This design was run with a modified .lib file in place of the original IHP SG13G2 PDK's. Gate delays, capacitances and power were changed (see the excerpt below), so these are not the results of the original IHP SG13G2. The PDK's .lef, .gds and wire RC files are unchanged.

<file path="config.mk">
export PLATFORM = ihp-sg13g2
export DESIGN_NAME = adc_sample_averager
export DESIGN_NICKNAME = d
export VERILOG_FILES = /design/src/rtl/adc_pkg.sv /design/src/rtl/avg_out_fifo.sv /design/src/rtl/adc_sample_averager.sv
export SDC_FILE = /design/constraint.sdc
export NUM_CORES = 1
export LEC_CHECK = 0
export BUFFER_PORTS_ARGS = -buffer_cell sg13g2_buf_4
export CAP_MARGIN = 20
export CORE_MARGIN = 24
export CORE_UTILIZATION = 65
export CTS_CLUSTER_DIAMETER = 60
export DETAILED_ROUTE_END_ITERATION = 8
export LIB_FILES = /design/modified/sg13g2_stdcell_typ_1p20V_25C.lib
export PLACE_DENSITY = 0.93
export REMOVE_ABC_BUFFERS = 1
export SYNTH_ARGS = -nofsm -noshare
export SYNTH_HDL_FRONTEND = slang
export SYNTH_HIERARCHICAL = 1
export SYNTH_SLANG_ARGS = --single-unit
</file>
<file path="constraint.sdc">
create_clock -name clk -period 3.67 [get_ports clk]
set_input_delay 0.1835 -clock clk [delete_from_list [all_inputs] [get_ports clk]]
set_output_delay 0.1835 -clock clk [all_outputs]
set_load 0.03 [all_outputs]
</file>
<file path="src/rtl/adc_pkg.sv">
// Shared constants and types for the ADC sample path.
// Width, channel encodings and the signed sample type.
package adc_pkg;

  localparam int ADC_DATA_W = 24;

  localparam logic CH1 = 1'b0;
  localparam logic CH2 = 1'b1;

  typedef logic signed [ADC_DATA_W-1:0] sample_t;

endpackage

</file>
<file path="src/rtl/avg_out_fifo.sv">
// Two-entry result FIFO between the averager and its consumer.
// A pop in the same cycle frees the slot for a push when full.
module avg_out_fifo #(
  parameter int W = 25
) (
  input  logic         clk,
  input  logic         rst,
  input  logic         clear,
  input  logic         push,
  input  logic [W-1:0] din,
  input  logic         pop,
  output logic [W-1:0] dout,
  output logic         full,
  output logic         empty
);

  logic [W-1:0] mem [2];
  logic         rd_ptr;
  logic         wr_ptr;
  logic [1:0]   count;
  logic         do_pop;
  logic         do_push;

  assign full    = (count == 2'd2);
  assign empty   = (count == 2'd0);
  assign do_pop  = pop && !empty;
  assign do_push = push && (!full || do_pop);
  assign dout    = mem[rd_ptr];

  always_ff @(posedge clk or posedge rst) begin
    if (rst) begin
      mem[0] <= '0;
      mem[1] <= '0;
      rd_ptr <= 1'b0;
      wr_ptr <= 1'b0;
      count  <= 2'd0;
    end else if (clear) begin
      // Head slot is left untouched so dout holds its last value.
      wr_ptr <= rd_ptr;
      count  <= 2'd0;
    end else begin
      if (do_push) begin
        mem[wr_ptr] <= din;
        wr_ptr      <= ~wr_ptr;
      end
      if (do_pop)
        rd_ptr <= ~rd_ptr;
      unique case (1'b1)
        do_push && !do_pop: count <= count + 2'd1;
        do_pop && !do_push: count <= count - 2'd1;
        default:            count <= count;
      endcase
    end
  end

endmodule

</file>
<file path="src/rtl/adc_sample_averager.sv">
// Per-channel boxcar averager for the dual-channel ADC stream.
// Emits one floor-rounded mean per 2^AVG_LOG2 samples into a 2-deep buffer.
module adc_sample_averager
  import adc_pkg::*;
#(
  parameter int DATA_W   = ADC_DATA_W,
  parameter int AVG_LOG2 = 3
) (
  input  logic              clk,
  input  logic              rst,
  input  logic [DATA_W-1:0] in_data,
  input  logic              in_channel,
  input  logic              in_valid,
  input  logic              enable,
  input  logic              clear,
  output logic [DATA_W-1:0] out_data,
  output logic              out_channel,
  output logic              out_valid,
  input  logic              out_ready,
  output logic              overrun,
  output logic              busy
);

  localparam int N  = 1 << AVG_LOG2;
  localparam int AW = DATA_W + AVG_LOG2;
  localparam int CW = (AVG_LOG2 > 0) ? AVG_LOG2 : 1;
  localparam logic [CW-1:0] LAST = CW'(N - 1);

  logic signed [AW-1:0]     acc [2];
  logic [CW-1:0]            cnt [2];
  logic [CW-1:0]            cnt_nxt [2];
  logic                     ch;
  logic                     accept;
  logic                     last;
  logic signed [AW-1:0]     sext;
  logic signed [AW-1:0]     sum;
  logic signed [DATA_W-1:0] avg;
  logic                     push;
  logic                     pop;
  logic                     full;
  logic                     empty;
  logic [DATA_W:0]          head;

  always_comb begin
    ch     = (in_channel == CH2);
    accept = in_valid && enable && !clear;
    sext   = AW'($signed(in_data));
    sum    = acc[ch] + sext;
    // Arithmetic shift floors negative means.
    avg    = DATA_W'(sum >>> AVG_LOG2);
    last   = (AVG_LOG2 == 0) || (cnt[ch] == LAST);
    push   = accept && last;
    cnt_nxt[0] = cnt[0];
    cnt_nxt[1] = cnt[1];
    if (accept)
      cnt_nxt[ch] = last ? '0 : cnt[ch] + 1'b1;
  end

  always_ff @(posedge clk or posedge rst) begin
    if (rst) begin
      acc[0] <= '0;
      acc[1] <= '0;
      cnt[0] <= '0;
      cnt[1] <= '0;
      busy   <= 1'b0;
    end else if (clear) begin
      acc[0] <= '0;
      acc[1] <= '0;
      cnt[0] <= '0;
      cnt[1] <= '0;
      busy   <= 1'b0;
    end else begin
      if (accept)
        acc[ch] <= last ? '0 : sum;
      cnt[0] <= cnt_nxt[0];
      cnt[1] <= cnt_nxt[1];
      busy   <= (cnt_nxt[0] != '0) || (cnt_nxt[1] != '0);
    end
  end

  assign pop = out_ready && !empty;

  always_ff @(posedge clk or posedge rst) begin
    if (rst)
      overrun <= 1'b0;
    else if (clear)
      overrun <= 1'b0;
    else if (push && full && !pop)
      overrun <= 1'b1;
  end

  avg_out_fifo #(
    .W (DATA_W + 1)
  ) u_fifo (
    .clk   (clk),
    .rst   (rst),
    .clear (clear),
    .push  (push),
    .din   ({in_channel, avg}),
    .pop   (pop),
    .dout  (head),
    .full  (full),
    .empty (empty)
  );

  assign out_valid   = !empty;
  assign out_channel = head[DATA_W];
  assign out_data    = head[DATA_W-1:0];

endmodule

</file>
<file path="ihp-sg13g2_excerpts/config.mk">
# Excerpt of ihp-sg13g2/config.mk
# A value set with ?= is a default, which the design's own settings replace.
export DONT_USE_CELLS += \
sg13g2_lgcp_1 \
sg13g2_sighold \
sg13g2_slgcp_1 \
sg13g2_dfrbp_2
export CORE_MARGIN ?= 17.5
export PLACE_DENSITY ?= 0.65
export MIN_ROUTING_LAYER    ?= Metal2
export MAX_ROUTING_LAYER    ?= Metal5
</file>
<file path="ihp-sg13g2_excerpts/tech.lef">
# Excerpt of ihp-sg13g2/lef/sg13g2_tech.lef
LAYER Metal1
  TYPE ROUTING ;
  DIRECTION HORIZONTAL ;
  PITCH 0.42 ;
  WIDTH 0.16 ;
END Metal1
LAYER Metal2
  TYPE ROUTING ;
  DIRECTION VERTICAL ;
  PITCH 0.48 ;
  WIDTH 0.20 ;
END Metal2
LAYER Metal3
  TYPE ROUTING ;
  DIRECTION HORIZONTAL ;
  PITCH 0.42 ;
  WIDTH 0.20 ;
END Metal3
LAYER Metal4
  TYPE ROUTING ;
  DIRECTION VERTICAL ;
  PITCH 0.48 ;
  WIDTH 0.20 ;
END Metal4
LAYER Metal5
  TYPE ROUTING ;
  DIRECTION HORIZONTAL ;
  PITCH 0.42 ;
  WIDTH 0.20 ;
END Metal5
# Excerpt of ihp-sg13g2/lef/sg13g2_stdcell.lef
SITE CoreSite
  CLASS CORE ;
  SIZE 0.48 BY 3.78 ;
END CoreSite
</file>
<file path="ihp-sg13g2_excerpts/setRC.tcl">
# Excerpt of ihp-sg13g2/setRC.tcl
# Resistance in kohm and capacitance in pF, per um of wire. Final timing uses extracted values instead.
set_layer_rc -layer Metal2 -resistance 2.53519E-03 -capacitance 1.69121E-04
set_layer_rc -layer Metal3 -resistance 1.54329E-03 -capacitance 1.82832E-04
set_layer_rc -layer Metal4 -resistance 6.31424E-04 -capacitance 1.66454E-04
set_layer_rc -layer Metal5 -resistance 6.84051E-04 -capacitance 8.57431E-05
set_wire_rc -signal -resistance 2.07259E-03 -capacitance 1.73072E-04
set_wire_rc -clock -resistance 2.48603E-03 -capacitance 1.44812E-04
</file>
<file path="ihp-sg13g2_excerpts/modified/cells.lib">
/* modified .lib (not the original values) */
/* Excerpt of the modified library that the flow read. It holds, for a selection of cell families,
   the type with the most total area after synthesis of the first run. Some cells of the worst setup
   path after layout of the first run are included. Delay tables are given for some arcs of that
   path, cut to the rows and columns near its slews and loads. Of an arc's conditions, only those
   that set its delay on the path are kept. Further tables are examples, with their first few index
   points only. Other cells, attributes and tables are omitted. */
/* /design/modified/sg13g2_stdcell_typ_1p20V_25C.lib (modified) */
library (sg13g2_stdcell_typ_1p20V_25C) {
  delay_model : table_lookup;
  capacitive_load_unit (1,pf);
  leakage_power_unit : "1pW";
  time_unit : "1ns";
  voltage_unit : "1V";
  input_threshold_pct_fall : 50;
  input_threshold_pct_rise : 50;
  nom_voltage : 1.2;
  output_threshold_pct_fall : 50;
  output_threshold_pct_rise : 50;
  slew_lower_threshold_pct_fall : 20;
  slew_lower_threshold_pct_rise : 20;
  slew_upper_threshold_pct_fall : 80;
  slew_upper_threshold_pct_rise : 80;
  power_lut_template (POWER_7x7ds1) {
    variable_1 : input_transition_time;
    variable_2 : total_output_net_capacitance;
  }
  lu_table_template (TIMING_DELAY_7x7ds1) {
    variable_1 : input_net_transition;
    variable_2 : total_output_net_capacitance;
  }
  power_lut_template (passive_POWER_7x1ds1) {
    variable_1 : input_transition_time;
  }
  cell (sg13g2_a21o_1) {
    area : 12.7008;
    cell_leakage_power : 212.117;
    pin (X) {
      direction : "output";
      function : "((A1*A2)+B1)";
      timing () {
        related_pin : "A1";
        timing_sense : positive_unate;
        timing_type : combinational;
        when : "!B1";
        cell_rise (TIMING_DELAY_7x7ds1) {
          index_1 ("0.0966, 0.174, 0.3294");
          index_2 ("0.0234, 0.039, 0.0648");
          values ( \
            "0.206205, 0.254596, 0.333783", \
            "0.235407, 0.283835, 0.363029", \
            "0.278104, 0.32675, 0.405886" \
          );
        }
      }
    }
    pin (A1) {
      direction : "input";
      capacitance : 0.00233712;
    }
    pin (A2) {
      direction : "input";
      capacitance : 0.00241431;
    }
    pin (B1) {
      direction : "input";
      capacitance : 0.0022632;
    }
  }
  cell (sg13g2_and2_1) {
    area : 9.072;
    cell_leakage_power : 178.893;
    pin (X) {
      direction : "output";
      function : "(A*B)";
      timing () {
        related_pin : "A";
        timing_sense : positive_unate;
        timing_type : combinational;
        cell_rise (TIMING_DELAY_7x7ds1) {
          index_1 ("0.0186, 0.0966, 0.174");
          index_2 ("0.001, 0.0234");
          values ( \
            "0.0828719, 0.168853", \
            "0.123109, 0.210306", \
            "0.149514, 0.237744" \
          );
        }
      }
    }
    pin (A) {
      direction : "input";
      capacitance : 0.00241543;
    }
    pin (B) {
      direction : "input";
      capacitance : 0.00240931;
    }
  }
  cell (sg13g2_buf_1) {
    area : 7.2576;
    cell_leakage_power : 188.642;
    pin (X) {
      direction : "output";
      function : "A";
      timing () {
        related_pin : "A";
        timing_sense : positive_unate;
        timing_type : combinational;
        cell_rise (TIMING_DELAY_7x7ds1) {
          index_1 ("0.0186, 0.0966, 0.174");
          index_2 ("0.0234, 0.039, 0.0648, 0.108");
          values ( \
            "0.100324, 0.138235, 0.200813, 0.305343", \
            "0.129828, 0.167801, 0.23028, 0.334971", \
            "0.148578, 0.186478, 0.249063, 0.353613" \
          );
        }
      }
    }
    pin (A) {
      direction : "input";
      capacitance : 0.00176544;
    }
  }
  cell (sg13g2_dfrbpq_1) {
    area : 48.9888;
    cell_leakage_power : 791.3;
    pin (Q) {
      direction : "output";
      function : "IQ";
      timing () {
        related_pin : "CLK";
        timing_sense : non_unate;
        timing_type : rising_edge;
        cell_rise (TIMING_DELAY_7x7ds1) {
          index_1 ("0.0186, 0.0966, 0.174");
          index_2 ("0.001, 0.0234, 0.039");
          values ( \
            "0.215711, 0.305747, 0.365523", \
            "0.267559, 0.358389, 0.418325", \
            "0.302982, 0.393645, 0.453566" \
          );
        }
      }
    }
    pin (CLK) {
      direction : "input";
      capacitance : 0.00299125;
      internal_power () {
        rise_power (passive_POWER_7x1ds1) {
          index_1 ("0.0186, 0.0966, 0.174");
          values ( \
            "0.00850604, 0.00820859, 0.00822891" \
          );
        }
      }
    }
    pin (D) {
      direction : "input";
      capacitance : 0.00153319;
    }
    pin (RESET_B) {
      direction : "input";
      capacitance : 0.00549359;
    }
    ff (IQ,IQN) {
      clear : "RESET_B'";
      clocked_on : "CLK";
      next_state : "D";
    }
  }
  cell (sg13g2_inv_1) {
    area : 5.4432;
    cell_leakage_power : 81.2741;
    pin (Y) {
      direction : "output";
      function : "!(A)";
      timing () {
        related_pin : "A";
        timing_sense : negative_unate;
        timing_type : combinational;
        cell_fall (TIMING_DELAY_7x7ds1) {
          index_1 ("0.0186, 0.0966, 0.174, 0.3294");
          index_2 ("0.001, 0.0234");
          values ( \
            "0.0178954, 0.0649334", \
            "0.0357158, 0.106065", \
            "0.0453661, 0.136706", \
            "0.0575713, 0.182556" \
          );
        }
      }
    }
    pin (A) {
      direction : "input";
      capacitance : 0.00237998;
    }
  }
  cell (sg13g2_mux2_1) {
    area : 18.144;
    cell_leakage_power : 357.192;
    pin (X) {
      direction : "output";
      function : "(!S*A0)+(S*A1)";
      timing () {
        related_pin : "S";
        timing_sense : negative_unate;
        timing_type : combinational;
        when : "(A0 * !A1)";
        cell_fall (TIMING_DELAY_7x7ds1) {
          index_1 ("0.0966, 0.174");
          index_2 ("0.001, 0.0234, 0.039");
          values ( \
            "0.192631, 0.266557, 0.307156", \
            "0.216458, 0.290251, 0.331017" \
          );
        }
      }
      internal_power () {
        related_pin : "S";
        rise_power (POWER_7x7ds1) {
          index_1 ("0.0186, 0.0966");
          index_2 ("0.001, 0.0234, 0.039");
          values ( \
            "0.0087137, 0.00907908, 0.00910548", \
            "0.00862601, 0.00897286, 0.00902892" \
          );
        }
      }
    }
    pin (A0) {
      direction : "input";
      capacitance : 0.00216883;
    }
    pin (A1) {
      direction : "input";
      capacitance : 0.00225;
    }
    pin (S) {
      direction : "input";
      capacitance : 0.00393924;
    }
  }
  cell (sg13g2_nand2_1) {
    area : 7.2576;
    cell_leakage_power : 168.178;
    pin (Y) {
      direction : "output";
      function : "!(A*B)";
      timing () {
        related_pin : "A";
        timing_sense : negative_unate;
        timing_type : combinational;
        cell_rise (TIMING_DELAY_7x7ds1) {
          index_1 ("0.0186, 0.0966");
          index_2 ("0.001, 0.0234, 0.039");
          values ( \
            "0.0295334, 0.112918, 0.169125", \
            "0.0568173, 0.168367, 0.226578" \
          );
        }
      }
    }
    pin (A) {
      direction : "input";
      capacitance : 0.00239532;
    }
    pin (B) {
      direction : "input";
      capacitance : 0.00247184;
    }
  }
  cell (sg13g2_nor2_1) {
    area : 7.2576;
    cell_leakage_power : 103.654;
    pin (Y) {
      direction : "output";
      function : "!(A+B)";
    }
    pin (A) {
      direction : "input";
      capacitance : 0.00328393;
    }
    pin (B) {
      direction : "input";
      capacitance : 0.00315258;
    }
  }
  cell (sg13g2_nor3_1) {
    area : 9.072;
    pin (Y) {
      direction : "output";
      function : "!(A+B+C)";
      timing () {
        related_pin : "A";
        timing_sense : negative_unate;
        timing_type : combinational;
        cell_rise (TIMING_DELAY_7x7ds1) {
          index_1 ("0.0966, 0.174, 0.3294");
          index_2 ("0.001, 0.0234");
          values ( \
            "0.144299, 0.427207", \
            "0.166198, 0.457803", \
            "0.195467, 0.513268" \
          );
        }
      }
    }
    pin (A) {
      direction : "input";
      capacitance : 0.00325186;
    }
    pin (B) {
      direction : "input";
      capacitance : 0.00326404;
    }
    pin (C) {
      direction : "input";
      capacitance : 0.00313066;
    }
  }
  cell (sg13g2_o21ai_1) {
    area : 9.072;
    cell_leakage_power : 278.608;
    pin (Y) {
      direction : "output";
      function : "!((A1+A2)*B1)";
      timing () {
        related_pin : "A1";
        timing_sense : negative_unate;
        timing_type : combinational;
        cell_fall (TIMING_DELAY_7x7ds1) {
          index_1 ("0.174, 0.3294, 0.6408");
          index_2 ("0.001, 0.0234");
          values ( \
            "0.115054, 0.264061", \
            "0.142682, 0.325823", \
            "0.176118, 0.420426" \
          );
        }
      }
      internal_power () {
        related_pin : "B1";
        rise_power (POWER_7x7ds1) {
          index_1 ("0.0186, 0.0966, 0.174");
          index_2 ("0.001, 0.0234, 0.039");
          values ( \
            "0.00110473, 0.00143974, 0.00143476", \
            "0.00100468, 0.00128577, 0.00131119", \
            "0.00110141, 0.00119141, 0.00128036" \
          );
        }
      }
    }
    pin (A1) {
      direction : "input";
      capacitance : 0.00306811;
    }
    pin (A2) {
      direction : "input";
      capacitance : 0.00303995;
    }
    pin (B1) {
      direction : "input";
      capacitance : 0.00292076;
    }
  }
  cell (sg13g2_or2_1) {
    area : 9.072;
    cell_leakage_power : 272.301;
    pin (X) {
      direction : "output";
      function : "(A+B)";
      timing () {
        related_pin : "A";
        timing_sense : positive_unate;
        timing_type : combinational;
        cell_rise (TIMING_DELAY_7x7ds1) {
          index_1 ("0.0186, 0.0966");
          index_2 ("0.001, 0.0234, 0.039");
          values ( \
            "0.082859, 0.179841, 0.243688", \
            "0.13749, 0.235241, 0.299166" \
          );
        }
      }
    }
    pin (A) {
      direction : "input";
      capacitance : 0.00227125;
    }
    pin (B) {
      direction : "input";
      capacitance : 0.00211335;
    }
  }
  cell (sg13g2_xnor2_1) {
    area : 14.5152;
    cell_leakage_power : 457.702;
    pin (Y) {
      direction : "output";
      function : "!(A^B)";
      timing () {
        related_pin : "A";
        timing_sense : non_unate;
        timing_type : combinational;
        cell_rise (TIMING_DELAY_7x7ds1) {
          index_1 ("0.0186, 0.0966");
          index_2 ("0.001, 0.0234");
          values ( \
            "0.0446048, 0.15286", \
            "0.067189, 0.179238" \
          );
        }
      }
    }
    pin (A) {
      direction : "input";
      capacitance : 0.00612775;
    }
    pin (B) {
      direction : "input";
      capacitance : 0.00554626;
    }
  }
}
</file>
The following results are with the modified .lib, not the original.
Word-level counts from Yosys, hierarchy flattened
Cells that the tools add are included.
Storage, ports and cells
  output and inout bits: 28
  register bits after elaboration: 116
  word-level logic and storage cells: 88
  input port bits: 31
Cells by class
  multiplexer cells: 31
  bitwise logic cells: 6
  $lt $le $gt $ge: 5
  equal/unequal tests: 2
  reductions and logical operators: 29
  add/sub/neg operators: 4
Operator list (count)
  $mux W27: 5
  $mux W54: 2
  $mux W25: 4
  $bwmux W54: 1
  $bwmux W50: 1
  $add A27 B24 Y27: 1
  $demux W27 S1: 1
  $demux W25 S1: 1
  $mux W3: 5
  $logic_and A1 B1 Y1: 12
  $mux W6: 2
  $reduce_bool A3 Y1: 3
  $bwmux W6: 1
  $ge A2 B2 Y1 const B: 3
  $logic_not A1 Y1: 6
  $not A1 Y2: 3
  $reduce_bool A2 Y1: 3
  $mux W1: 5
  $lt A2 B1 Y1 const B: 2
  $pmux W2 S2: 1
  $reduce_and A2 Y1: 2
  $add A3 B1 Y3 const B: 1
  $demux W3 S1: 1
  $eq A3 B3 Y1 const B: 1
  other kinds (7): 10

Depth between registers and ports, before layout
Gate-level depths: netlist of the first run.
  depth in word-level cells: 11
  depth in mapped cells: 16
  gate-level depth less buffers: 13

Hierarchy
Netlist of the first run, hierarchy kept.
Modules (own cells, without submodules)
  adc_sample_averager: times used 1, seq. area each 3037.3 µm², cells an instance 519, area each 7651.1 µm²
  avg_out_fifo: times used 1, seq. area each 2645.4 µm², cells an instance 163, area each 4398.1 µm²

Worst setup path after synthesis of the first run
No wires, ideal clock.
  path type: input -> register
  from: input in_channel
  to: register acc[53] (netlist bit)
  setup time: 0.165 ns
  buffers on the path: 4
  data required time: 3.505 ns
  setup slack: 1.482 ns
  data arrival time: 2.023 ns
  cell stages on the path: 16
  path through: buf_16 > mux2_1 > buf_2 > nor3_2 > nor4_1 > nor3_2 > nand3b_1 > a21oi_2 > a21o_1 > a21oi_2 > a21o_1 > buf_4 > mux2_1 > buf_2 > a21o_1 > a21o_1
On the way
  cells in the longest elaborated chain, start to end: 9
  elaborated cells on any way between the ends: 18
  those cells by class: add/sub: 1; order compare: 2; eq/ne: 1; mux: 12; bitwise: 1; reduce/logical: 1
RTL lines
  start: declaration: line adc_sample_averager.sv:12  | input logic in_channel,
  $not A1 Y2 *: line adc_sample_averager.sv:48, adc_sample_averager.sv:51, adc_sample_averager.sv:74
  $mux W27 (not written as such) / $mux W3 (equally long branches) (3 in a row): line adc_sample_averager.sv:48, adc_sample_averager.sv:51
  $add A27 B24 Y27 / $eq A3 B3 Y1 (equally long branches): line adc_sample_averager.sv:48, adc_sample_averager.sv:51
  $mux W27: line adc_sample_averager.sv:74  | acc[ch] <= last ? '0 : sum;
  $bwmux W54 *: line adc_sample_averager.sv:74
  $mux W54 *: line adc_sample_averager.sv:73  | if (accept)
  $mux W54 *: line adc_sample_averager.sv:66  | end else if (clear) begin
  end signal: indexed assignment: line adc_sample_averager.sv:74
  end: declaration: line adc_sample_averager.sv:29  | logic signed [AW-1:0] acc [2];
Every way passes the cells marked *; elsewhere a longest branch is shown, timed or not. The select of a mux whose other input is x is not followed.
A chain may end at the register's enable or synchronous reset.

Worst setup path after layout of the first run
  from: input in_channel
  to: register u_fifo/mem[22] (netlist bit)
On the way
  elaborated cells on any way between the ends: 13
  those cells by class: add/sub: 1; eq/ne: 1; mux: 7; bitwise: 1; reduce/logical: 3
RTL lines
  $not A1 Y2 (not written as such): line adc_sample_averager.sv:48  | sum = acc[ch] + sext;
  $mux W27 (not written as such) (3 in a row): line adc_sample_averager.sv:48
  $add A27 B24 Y27: line adc_sample_averager.sv:48
  named net sum[25]: line adc_sample_averager.sv:36  | logic signed [AW-1:0] sum;
  $bwmux W50: line avg_out_fifo.sv:43  | mem[wr_ptr] <= din;
  end signal: indexed assignment: line avg_out_fifo.sv:43
  end: declaration: line avg_out_fifo.sv:17  | logic [W-1:0] mem [2];
The timed path passes the listed nets, and every way through them passes these cells. The select of a mux whose other input is x is not followed.

The excerpt's cells in the synthesized netlist of the first run
Cells by type
  dfrbpq_1: count 116, area 5682.7 µm²
  mux2_1: count 92, area 1669.2 µm²
  o21ai_1: count 79, area 716.7 µm²
  xnor2_1: count 37, area 537.1 µm²
  nand2_1: count 68, area 493.5 µm²
  inv_1: count 52, area 283.0 µm²
  nor2_1: count 38, area 275.8 µm²
  buf_1: count 32, area 232.2 µm²
  a21o_1: count 10, area 127.0 µm²
  nor3_1: count 12, area 108.9 µm²
  and2_1: count 6, area 54.4 µm²
  or2_1: count 6, area 54.4 µm²
  other types (24): count 134, area 1814.1 µm²
  all cells: count 682, area 12049.2 µm²

Worst setup path after layout of the first run, arc by arc
Extracted parasitics: loads include the wires, and delays are computed at the effective capacitance, not at the whole load.
Start of the path
  path type: input -> register
  input arrival: 0.1835 ns
Arc by arc
  buf_4: timing arc A -> X, edge in and out rise -> rise, wire delay to the input 0.0001 ns, slew at the input 0.0001 ns, fanout 6, load capacitance 0.0404 pF, arc delay 0.0805 ns, output arrival 0.2640 ns
  buf_1: timing arc A -> X, edge in and out rise -> rise, wire delay to the input 0.0010 ns, slew at the input 0.0473 ns, fanout 7, load capacitance 0.0362 pF, arc delay 0.1418 ns, output arrival 0.4069 ns
  buf_1: timing arc A -> X, edge in and out rise -> rise, wire delay to the input 0.0010 ns, slew at the input 0.1332 ns, fanout 8, load capacitance 0.0432 pF, arc delay 0.1865 ns, output arrival 0.5944 ns
  buf_1: timing arc A -> X, edge in and out rise -> rise, wire delay to the input 0.0002 ns, slew at the input 0.1577 ns, fanout 8, load capacitance 0.0439 pF, arc delay 0.1936 ns, output arrival 0.7882 ns
  mux2_1: timing arc S -> X, edge in and out rise -> fall, wire delay to the input 0.0015 ns, slew at the input 0.1601 ns, fanout 5, load capacitance 0.0264 pF, arc delay 0.2937 ns, output arrival 1.0833 ns
  nor3_1: timing arc A -> Y, edge in and out fall -> rise, wire delay to the input 0.0002 ns, slew at the input 0.1109 ns, fanout 1, load capacitance 0.0078 pF, arc delay 0.2343 ns, output arrival 1.3178 ns
  o21ai_1: timing arc A2 -> Y, edge in and out rise -> fall, wire delay to the input 0.0001 ns, slew at the input 0.2004 ns, fanout 1, load capacitance 0.0098 pF, arc delay 0.1634 ns, output arrival 1.4814 ns
  a21oi_1: timing arc A2 -> Y, edge in and out fall -> rise, wire delay to the input 0.0002 ns, slew at the input 0.1096 ns, fanout 4, load capacitance 0.0217 pF, arc delay 0.2350 ns, output arrival 1.7165 ns
  o21ai_1: timing arc A1 -> Y, edge in and out rise -> fall, wire delay to the input 0.0005 ns, slew at the input 0.2230 ns, fanout 2, load capacitance 0.0108 pF, arc delay 0.1932 ns, output arrival 1.9103 ns
  a21o_1: timing arc A1 -> X, edge in and out fall -> fall, wire delay to the input 0.0002 ns, slew at the input 0.1288 ns, fanout 1, load capacitance 0.0092 pF, arc delay 0.1696 ns, output arrival 2.0800 ns
  a21oi_2: timing arc A1 -> Y, edge in and out fall -> rise, wire delay to the input 0.0001 ns, slew at the input 0.0502 ns, fanout 3, load capacitance 0.0178 pF, arc delay 0.1137 ns, output arrival 2.1939 ns
  a21o_1: timing arc A1 -> X, edge in and out rise -> rise, wire delay to the input 0.0003 ns, slew at the input 0.1108 ns, fanout 4, load capacitance 0.0300 pF, arc delay 0.2316 ns, output arrival 2.4257 ns
  mux2_1: timing arc S -> X, edge in and out rise -> fall, wire delay to the input 0.0006 ns, slew at the input 0.1434 ns, fanout 1, load capacitance 0.0086 pF, arc delay 0.2321 ns, output arrival 2.6584 ns
  xnor2_1: timing arc A -> Y, edge in and out fall -> rise, wire delay to the input 0.0001 ns, slew at the input 0.0558 ns, fanout 3, load capacitance 0.0190 pF, arc delay 0.1439 ns, output arrival 2.8024 ns
  inv_1: timing arc A -> Y, edge in and out rise -> fall, wire delay to the input 0.0002 ns, slew at the input 0.1510 ns, fanout 2, load capacitance 0.0092 pF, arc delay 0.0738 ns, output arrival 2.8763 ns
  mux2_2: timing arc A1 -> X, edge in and out fall -> fall, wire delay to the input 0.0001 ns, slew at the input 0.0520 ns, fanout 1, load capacitance 0.0059 pF, arc delay 0.1577 ns, output arrival 3.0341 ns
At the end point
  data arrival time: 3.0342 ns
  data required time: 3.8373 ns
  setup slack: 0.8031 ns

The following results are with the modified .lib, not the original.
==> run_results.csv, run 1 <==
group,metric,value,unit
clocking,postCtsHoldBufs,0,
yosys,synth_comb_area_leader,"multiplexers",
drt,drt_iter0_drc,418,
place,portBuffers,58,
sta,finalCriticalPeriod,2.87,ns
place,dp_hpwl,17000,um
clocking,cts_resized,0,
yosys,synth.avg_cell_area,17.7,um2
yosys,yosys_warnings,4,
yosys,synth-compound-area-share,9.94,%
clocking,clk_latency,0.34,ns
clocking,postCtsSetupRepairBufs,0,
pwr,power.total,2.54,mW
worst_setup_path,cp_slowest_stage_delay,0.29,ns
clocking,clk_path_buf_depth,3,
worst_setup_path,path_max_fanout,8,
sta,min_period_over_period,78.1,%
yosys,ys_ff_latch,116,
drt,via_per_inst,6.97,
grt,grtUsageTotal,9.90,%
run,max_cap_viol_count,0,
worst_setup_path,r2r_cells,13,
drt,routed-wl-metal4,1920,um
sta,rsz0062_at_grt,"false",
clocking,numCtsBuffers,49,
min_path,hold_end,"acc[0]$_DFFE_PP0P_",
yosys,synth_xor_area_share,6.51,%
yosys,syn_area,12000,um2
yosys,netlist_instances,682,
grt,grt_pass1_wl,38800,um
worst_setup_path,r2r_end,"u_fifo/mem[22]$_DFFE_PP0P_",
yosys,ys.flop_type,"dfrbpq_1",
worst_setup_path,crit_chain,"buf_4 > buf_1 > buf_1 > buf_1 > mux2_1 > nor3_1 > o21ai_1 > a21oi_1 > o21ai_1 > a21o_1 > a21oi_2 > a21o_1 > mux2_1 > xnor2_1 > inv_1 > mux2_2",
sta,slew_headroom,72.2,%
drt,top_layer,"Metal5",
drt,vias,5581,
floorplan,die_h,184,um
min_path,worstHoldPathCells,3,
worst_setup_path,cp.required,3.84,ns
clocking,clock-sinks,116,
drt,metal3WireLength,9770,um
worst_setup_path,r2r_slack,0.90,ns
worst_setup_path,cp_data_arrival_time,3.03,ns
clocking,cts_tree,"done",
worst_setup_path,cpMostUsedCell,"buf_1",
sta,finalSetupViolations,0,
worst_setup_path,start_kind,"input pin",
worst_setup_path,crit_slowest_cell,"mux2_1",
grt,grt_pass1_vias,5553,
sta,finalWorstSetupSlack,0.803,ns
cells_and_area,syn_to_final_growth,13.8,%
sta,fanout_violations,1,
yosys,muxShareOfSynthArea,16.2,%
drt,routed_wl,24400,um
floorplan,start_util,67.0,%
worst_setup_path,rr_startpoint,"acc[4]$_DFFE_PP0P_",
cells_and_area,layout_commonest_cell,"dfrbpq_1",
outcome,failed_checks,"fanout limit",
drt,firstDrtPassIters,5,
sta,maxSlewViolCount,0,
sta,fin_worst_skew,0.0114,ns
cells_and_area,final_cell_mix,"dfrbpq_1 (116), buf_4 (103), mux2_1 (92), o21ai_1 (79), nand2_1 (68)",
outcome,status,"finished, violations left",
drt,ant_nets,0,
grt,grt_remaining_overflow,0,
place,place.gp.congestion,0.505,
clocking,htree_levels,5,
cells_and_area,final_cells,801,
cells_and_area,finalNetCount,822,
sta,hold_viol_final,0,
sta,tns,0,ns
cells_and_area,n_fill_cell,673,
floorplan,die_area,33900,um2
grt,antenna_found_initial,0,
place,postPlaceCellArea,12700,um2
drt,wl_metal2,12600,um
floorplan,nWellTaps,0,
floorplan,ios,59,
yosys,synth.distinct_cells,36,
worst_setup_path,crit_type,"input pin to flop",
floorplan,coreArea,18000,um2
cells_and_area,final_cell_area,13700,um2
sta,worst_pin_slew,0.697,ns
grt,grt_max_degree,17,
min_path,hp-class,"input pin to flop",
yosys,seq_area_frac_synth,47.2,%
sta,max_freq,349,MHz
place,dp_cells,740,
sta,whs,0.0869,ns
pwr,p_leak,554,nW
min_path,hold_start,"in_data[0]",
floorplan,rows,35,
cells_and_area,drive_gt1_share,19.0,%
yosys,synthSimpleGateAreaFrac,13.2,%
worst_setup_path,worstSetupEndpointType,"flop",
cells_and_area,fin_util,76.3,%
drt,wl_per_cell,30.4,um
floorplan,die_x,184,um
pwr,peakVddDrop,1.70,mV
drt,drc,0,
clocking,root_buffer,"buf_4",
pwr,p_per_area,185,nW/um2
cells_and_area,antenna_cells,0,
clocking,clk_pin_slew,0.03,ns
place,dp_slack,0.629,ns
layout make-up:
type | count | area, um2 | area share, %
sequential | 116 | 5680 | 41.4
multi-input combinational | 465 | 5520 | 40.2
timing repair buffer | 107 | 1200 | 8.73
clock buffer | 61 | 1030 | 7.52
inverter | 52 | 283 | 2.06
flip-flops by register name, indices dropped and copies added (netlist names):
register	count
u_fifo/count	2
cnt	6
u_fifo/rd_ptr	1
busy	1
u_fifo/mem	50
overrun	1
acc	54
u_fifo/wr_ptr	1
metal layers:
metal   GRT usage [%]  up-vias
Metal5              0        -
Metal4          0.665       13
Metal3           14.1      320
Metal2           26.4     2636
Metal1              -     2612
worst max-delay path: cells and delay by family:
kind	cells	cell delay (ns)
buffers and inverters	5	0.67
xor gates and xnor gates	1	0.14
and+or+nand+nor	1	0.23
AOI/OAI and AO/OA	6	1.09
muxes	3	0.68
Yosys cell counts, types with 9 or more instances:
library cell / count / area (um2)
nand2b_1: 9 / 81.6
mux2_1: 92 / 1670
a21o_1: 10 / 127
buf_1: 32 / 232
nand2_1: 68 / 494
xor2_1: 17 / 247
mux2_2: 14 / 279
a21oi_1: 13 / 118
xnor2_1: 37 / 537
o21ai_1: 79 / 717
inv_1: 52 / 283
dfrbpq_1: 116 / 5680
nor3_1: 12 / 109
nor2_1: 38 / 276
nand3_1: 15 / 136
cells by family (layout without fill, tap and decap cells):
kind of cell,count (synthesis),in the layout
flops,116,116
buf+inv,101,220
compound gates,120,120
mux,106,106
simple gates,185,185
xor+xnor,54,54
where the power goes:
part           switching [mW]  internal [mW]
combinational           0.144         0.0753
sequential             0.0118           1.35
clock                   0.391          0.571
worst max-delay path by stage:
stage	from	endpoint	slack (ns)	cells past startpoint
after floorplan	cnt[4]$_DFF_PP0_	u_fifo/mem[20]$_DFFE_PP0P_	1.21	6
after global placement	in_channel	acc[26]$_DFFE_PP0P_	0.86	15
after detailed placement	in_channel	u_fifo/mem[22]$_DFFE_PP0P_	0.63	16
after CTS	in_channel	u_fifo/mem[22]$_DFFE_PP0P_	0.85	16
after global routing	in_channel	u_fifo/mem[22]$_DFFE_PP0P_	0.64	16
final	in_channel	u_fifo/mem[22]$_DFFE_PP0P_	0.80	16
(Power assumes the default switching activity.)
==> run 2, diff against run 1 <==
Settings changed: CORE_UTILIZATION 65 to 54, PLACE_DENSITY 0.93 to 0.83.
Clock period 3.67 ns to 2.5 ns, I/O delays scaled along.
The following results are with the modified .lib, not the original.
==> run_results.csv, run 2 (same netlist as run 1, synthesis figures left out) <==
group,metric,value,unit
outcome,status,"finished, violations left",
outcome,failed_checks,"fanout limit",
floorplan,coreArea,21400,um2
worst_setup_path,r2r_slack,0.11,ns
drt,drt_iter0_drc,341,
drt,ant_nets,0,
grt,grt_max_degree,17,
grt,grt_pass1_wl,36900,um
worst_setup_path,start_kind,"flop",
pwr,p_leak,785,nW
clocking,numCtsBuffers,49,
cells_and_area,largest_registers,"acc x54, u_fifo/mem x50, cnt x6",
worst_setup_path,crit_chain,"o21ai_1 > mux2_1 > a21o_1 > nand4_1 > buf_2 > or2_2 > o21ai_1 > o21ai_1 > buf_2 > or2_1 > a21oi_1 > a21oi_2 > xor2_1 > buf_2 > o21ai_1",
worst_setup_path,cpMostUsedCell,"o21ai_1",
grt,antenna_found_initial,0,
clocking,clock-sinks,116,
cells_and_area,final_cells,830,
drt,metal3WireLength,9690,um
floorplan,die_x,197,um
floorplan,nWellTaps,0,
sta,min_period_over_period,95.6,%
place,place.gp.congestion,0.484,
drt,wl_per_cell,28.6,um
pwr,p_per_area,312,nW/um2
clocking,clk_path_buf_depth,3,
cells_and_area,largest_reg_flops,54,
worst_setup_path,crit_slowest_cell,"dfrbpq_1",
floorplan,die_h,197,um
cells_and_area,top_register,"acc",
cells_and_area,n_fill_cell,938,
worst_setup_path,path_max_fanout,3,
worst_setup_path,cp.required,2.58,ns
drt,drc,0,
place,dp_cells,750,
clocking,clk_pin_slew,0.02,ns
cells_and_area,drive_gt1_share,20.6,%
grt,grt_pass1_vias,5431,
sta,finalCriticalPeriod,2.39,ns
floorplan,ios,59,
clocking,htree_levels,5,
cells_and_area,syn_to_final_growth,21.5,%
place,portBuffers,58,
floorplan,die_area,39000,um2
worst_setup_path,cp_slowest_stage_delay,0.25,ns
worst_setup_path,cp_data_arrival_time,2.47,ns
drt,routed_wl,23800,um
drt,wl_metal2,13000,um
pwr,p_seq_share,43.8,%
drt,firstDrtPassIters,5,
sta,slew_headroom,86.7,%
clocking,cts_tree,"done",
sta,hold_viol_final,0,
clocking,root_buffer,"buf_8",
pwr,clkPwrFrac,49.1,%
pwr,peakVddDrop,5.97,mV
place,dp_hpwl,17100,um
sta,fanout_violations,1,
worst_setup_path,critPathTopFamily,"compound AO/OA/AOI/OAI gates",
cells_and_area,finalNetCount,851,
drt,vias,5330,
cells_and_area,layout_commonest_cell,"dfrbpq_1",
floorplan,start_util,56.2,%
sta,fin_worst_skew,0.00582,ns
cells_and_area,final_cell_mix,"dfrbpq_1 (116), mux2_1 (88), o21ai_1 (79), buf_4 (70), buf_1 (69)",
drt,via_per_inst,6.42,
grt,grtUsageTotal,8.14,%
grt,grt_remaining_overflow,0,
sta,finalSetupViolations,0,
pwr,power.total,4.57,mW
floorplan,rows,38,
drt,routed-wl-metal4,1050,um
pwr,p_int,3.64,mW
pwr,swShare,20.2,%
min_path,hp-class,"input pin to flop",
pwr,pwr-share-comb,7.1,%
cells_and_area,antenna_cells,0,
worst_setup_path,worstSetupEndpointType,"flop",
worst_setup_path,crit_type,"flop to flop",
clocking,postCtsHoldBufs,0,
sta,maxSlewViolCount,0,
sta,max_freq,418,MHz
worst_setup_path,crit_buf_inv,3,
pwr,power.switching,0.923,mW
run,max_cap_viol_count,0,
sta,worst_pin_slew,0.334,ns
clocking,clk_latency,0.28,ns
run 2: cell types whose count changed in the layout (fill, tap and decap cells not counted), moves of 2 or more:
cell and delta:
buf_8 +17, nor4_2 +2, buf_16 +16, nor4_1 -2, buf_2 +9, buf_4 -33, buf_1 +20, mux2_2 +4
mux2_1 -4
run 2: worst paths after layout:
check	startpoint	to	cells past startpoint
worst max-delay path	acc[30]$_DFFE_PP0P_	acc[36]$_DFFE_PP0P_	15
worst max register to register	acc[30]$_DFFE_PP0P_	acc[36]$_DFFE_PP0P_	15
worst min-delay path	in_data[0]	acc[27]$_DFFE_PP0P_	3
min in group asynchronous	rst	acc[22]$_DFFE_PP0P_	2
worst min register to register	acc[17]$_DFFE_PP0P_	acc[17]$_DFFE_PP0P_	2
max in group asynchronous	rst	acc[3]$_DFFE_PP0P_	5
run 2: power groups by stage:
stage	clock network [mW]	logic [mW]	registers (mW)
global route	2.37	0.357	2.00
CTS	2.26	0.309	2.00
finish	2.24	0.325	2.00
floorplan	0	0.191	2.01
detailed placement	0	0.304	2.01
global placement	0	0.289	2.01
run 2: area by class of cell:
cell class	count	area, um2	area share, %
Inverter	52	283	1.93
Clock buffer	61	1680	11.5
Timing Repair Buffer	136	1420	9.73
Multi-Input combinational cell	465	5570	38.0
Sequential cell	116	5680	38.8
run 2: through the flow:
stage	setup slack, ns	instance area [um2]	utilization, %	hold WS, ns	TNS [ns]
2_1_floorplan	0.0431	11500	-	0.201	0
3_3_place_gp	0.0582	12800	59.5	0.365	0
3_5_place_dp	-0.132	12800	59.5	0.355	-1.60
4_1_cts	0.0179	14400	67.4	0.0580	0
5_1_grt	-0.0288	14600	68.3	0.0724	-0.0698
6_report	0.109	14600	68.3	0.0717	0
run 2: worst reg2reg max path: stages (launching register included):
cell and delay [ns]:
dfrbpq_1 0.25, o21ai_1 0.13, mux2_1 0.13, a21o_1 0.09, nand4_1 0.12, buf_2 0.10, or2_2 0.22, o21ai_1 0.20
o21ai_1 0.15, buf_2 0.09, or2_1 0.19, a21oi_1 0.15, a21oi_2 0.07, xor2_1 0.10, buf_2 0.09, o21ai_1 0.11
run 2: what timing repair did:
| action | in CTS | in global routing |
|---|---|---|
| gates resized for setup | 0 | 11 |
| setup endpoints to repair | 1 | 29 |
| pin swaps | 2 | 20 |
| endpoints found under the hold margin | 0 | 0 |
| cloned | 0 | 0 |
| setup buffers | 1 | 18 |
run 2: metal layers:
metal   track usage (%)  part of all wire [%]  vias up
Metal5                0                     0        -
Metal4            0.318                   4.4        0
Metal3             11.8                    41      158
Metal2             21.5                    55     2500
Metal1                -                     -     2672
==> run 3, diff against run 2 <==
Settings changed: CELL_PAD_IN_SITES_DETAIL_PLACEMENT set to 2, CELL_PAD_IN_SITES_GLOBAL_PLACEMENT set to 2, CORE_UTILIZATION 54 to 36, MAX_ROUTING_LAYER set to Metal4, SYNTH_HIERARCHICAL 1 to unset.
The following results are with the modified .lib, not the original.
==> run_results.csv, run 3 <==
group,metric,value,unit
outcome,status,"finished, violations left",
outcome,failed_checks,"fanout limit, setup timing",
cells_and_area,final_cells,1080,
clocking,htree_levels,5,
yosys,seq_area_frac_synth,45.6,%
worst_setup_path,crit_start,"acc[27]$_DFFE_PP0P_",
clocking,numCtsBuffers,49,
sta,hold_viol_final,0,
cells_and_area,drive_gt1_share,18.1,%
pwr,p_per_area,293,nW/um2
sta,slew_headroom,74.4,%
yosys,synth_common_cells,"o21ai_1 (131), nand2_1 (129), dfrbpq_1 (116)",
sta,finalCriticalPeriod,3.04,ns
sta,fin_worst_skew,0.00839,ns
yosys,synth.distinct_cells,34,
yosys,yosysTopAreaCell,"dfrbpq_1",
clocking,postCtsHoldBufs,0,
place,dp_slack,-0.452,ns
worst_setup_path,cp.required,2.59,ns
clocking,root_buffer,"buf_8",
worst_setup_path,path_max_fanout,5,
pwr,peakVddDrop,9.81,mV
worst_setup_path,r2r_end,"acc[22]$_DFFE_PP0P_",
pwr,p_leak,1620,nW
floorplan,nWellTaps,0,
place,place.gp.congestion,0.612,
run,max_cap_viol_count,0,
drt,vias,6960,
place,dp_cells,975,
grt,grt_remaining_overflow,0,
sta,worst_pin_slew,0.641,ns
yosys,ys_ff_latch,116,
min_path,worstHoldPathCells,2,
cells_and_area,n_fill_cell,2147,
grt,grt_max_degree,17,
sta,maxSlewViolCount,0,
sta,fanout_violations,1,
yosys,yosys_warnings,1,
floorplan,die_x,234,um
floorplan,rows,48,
worst_setup_path,start_kind,"flop",
worst_setup_path,r2r_cells,25,
yosys,netlist_instances,803,
floorplan,ios,59,
sta,min_period_over_period,122,%
yosys,yosys-top-cells-area,"dfrbpq_1 (46%), o21ai_1 (9.5%), mux2_1 (7.6%), nand2_1 (7.5%), xnor2_1 (4.8%)",
floorplan,die_h,234,um
worst_setup_path,worstSetupEndpointType,"flop",
yosys,synth.avg_cell_area,15.5,um2
worst_setup_path,cp_data_arrival_time,3.13,ns
drt,wl_per_cell,33.5,um
cells_and_area,syn_to_final_growth,30.6,%
drt,drc,0,
drt,routed-wl-metal4,1320,um
drt,ant_nets,0,
min_path,hold_start,"clear",
min_path,hold_end,"u_fifo.count[0]$_DFFE_PP0P_",
yosys,yosysTopAreaCellShare,45.6,%
worst_setup_path,crit_type,"flop to flop",
sta,rsz0062_at_grt,"true",
clocking,clk_pin_slew,0.02,ns
grt,antenna_found_initial,0,
drt,firstDrtPassIters,4,
place,dp_hpwl,23600,um
drt,drt_iter0_drc,439,
clocking,clk_path_buf_depth,3,
grt,grt_pass1_vias,7360,
floorplan,coreArea,33700,um2
floorplan,start_util,37.0,%
grt,grtUsageTotal,11.6,%
cells_and_area,largest_registers,"acc x54, u_fifo.mem x50, cnt x6",
clocking,clk_latency,0.29,ns
floorplan,die_area,54800,um2
drt,routed_wl,36100,um
sta,finalWorstSetupSlack,-0.539,ns
cells_and_area,layout_commonest_cell,"buf_1",
cells_and_area,antenna_cells,0,
yosys,ys.flop_type,"dfrbpq_1",
drt,metal3WireLength,13900,um
worst_setup_path,r2r_slack,-0.54,ns
drt,top_layer,"Metal4",
yosys,yosysMostFrequentCell,"o21ai_1",
worst_setup_path,rr_startpoint,"acc[27]$_DFFE_PP0P_",
grt,grt_pass1_wl,53500,um
cells_and_area,largest_reg_flops,54,
cells_and_area,final_cell_mix,"buf_1 (179), o21ai_1 (131), nand2_1 (126), dfrbpq_1 (112), buf_4 (70)",
min_path,hp-class,"input pin to flop",
sta,max_freq,329,MHz
drt,wl_metal2,20900,um
sta,finalSetupViolations,56,
yosys,syn_area,12500,um2
cells_and_area,finalNetCount,1101,
clocking,clock-sinks,116,
clocking,cts_tree,"done",
place,portBuffers,58,
cells_and_area,top_register,"acc",
drt,via_per_inst,6.44,
==> run 3: cell count changes in the layout (fill, tap and decap cells not counted), moves of 12 or more <==
| cell | delta |
|---|---|
| buf_2 | +32 |
| buf_1 | +110 |
| a21oi_1 | +15 |
| nand2_1 | +58 |
| mux2_2 | -16 |
| mux2_1 | -37 |
| nor2_1 | +12 |
| o21ai_1 | +52 |
| inv_1 | -28 |
==> run 3: power breakdown <==
part	internal, mW	total [mW]	switching (mW)
registers	2.00	2.02	0.0192
clock network	1.54	2.29	0.746
logic	0.164	0.467	0.303
total	3.71	4.78	1.07
==> run 3: logic make-up after synthesis <==
family	count (synthesis)	share of synthesized area [%]
simple gates	301	20.2
compound gates	197	15.4
flops	116	45.6
buf+inv	88	5.56
mux	53	7.73
xor+xnor	48	5.59
==> run 3: final cells by class <==
class | count | area (um2) | area share (%)
flip-flops and latches | 116 | 5690 | 34.9
clock buffers | 61 | 1680 | 10.3
multi-input cells | 599 | 6230 | 38.2
inverters | 24 | 131 | 0.802
repair buffers | 280 | 2560 | 15.7
==> run 3: worst max-delay path by stage <==
stage,cells past startpoint,slack (ns),endpoint
final,25,-0.54,acc[22]$_DFFE_PP0P_
after global routing,18,-0.72,u_fifo.mem[23]$_DFFE_PP0P_
after CTS,19,-0.27,acc[25]$_DFFE_PP0P_
after detailed placement,20,-0.45,u_fifo.mem[47]$_DFFE_PP0P_
after global placement,19,-0.27,u_fifo.mem[22]$_DFFE_PP0P_
after floorplan,13,-0.36,u_fifo.mem[47]$_DFFE_PP0P_
==> run 3: timing repair <==
action | CTS | global route
endpoints found under the setup margin | 52 | 64
resized for setup | 21 | 23
setup buffers | 47 | 19
pin swaps | 60 | 47
==> run 3: critical path: stages, from the launching register on <==
cell and delay, ns:
dfrbpq_2 0.26, and2_1 0.12, a221oi_1 0.18, buf_2 0.11, o21ai_1 0.09, buf_2 0.09
a21o_1 0.13, a221oi_1 0.21, buf_2 0.14, nor3_2 0.06, buf_2 0.08, buf_1 0.07
nor4_2 0.23, nor4_2 0.14, a22oi_1 0.17, buf_1 0.09, buf_1 0.06, buf_1 0.06
buf_1 0.05, buf_1 0.05, buf_1 0.05, buf_2 0.06, nor2_2 0.04, xor2_1 0.09
buf_2 0.09, o21ai_1 0.12
==> run 3: through the flow <==
stage	hold WS, ns	util, %	setup TNS [ns]	total power, mW	area [um2]
floorplan	0.201	-	-5.56	2.26	11900
global placement	0.314	41.8	-6.99	2.42	14100
detailed placement	0.315	41.8	-12.81	2.44	14100
CTS	0.00699	47.8	-7.33	4.75	16100
global route	0.0129	48.3	-31.00	4.94	16300
finish	0.0233	48.3	-18.74	4.78	16300
==> run 3: layer usage <==
layer / global-route usage [%] / up-vias
Metal4: 0.526 / 0
Metal5: - / -
Metal3: 12.0 / 179
Metal2: 22.2 / 3396
Metal1: - / 3385
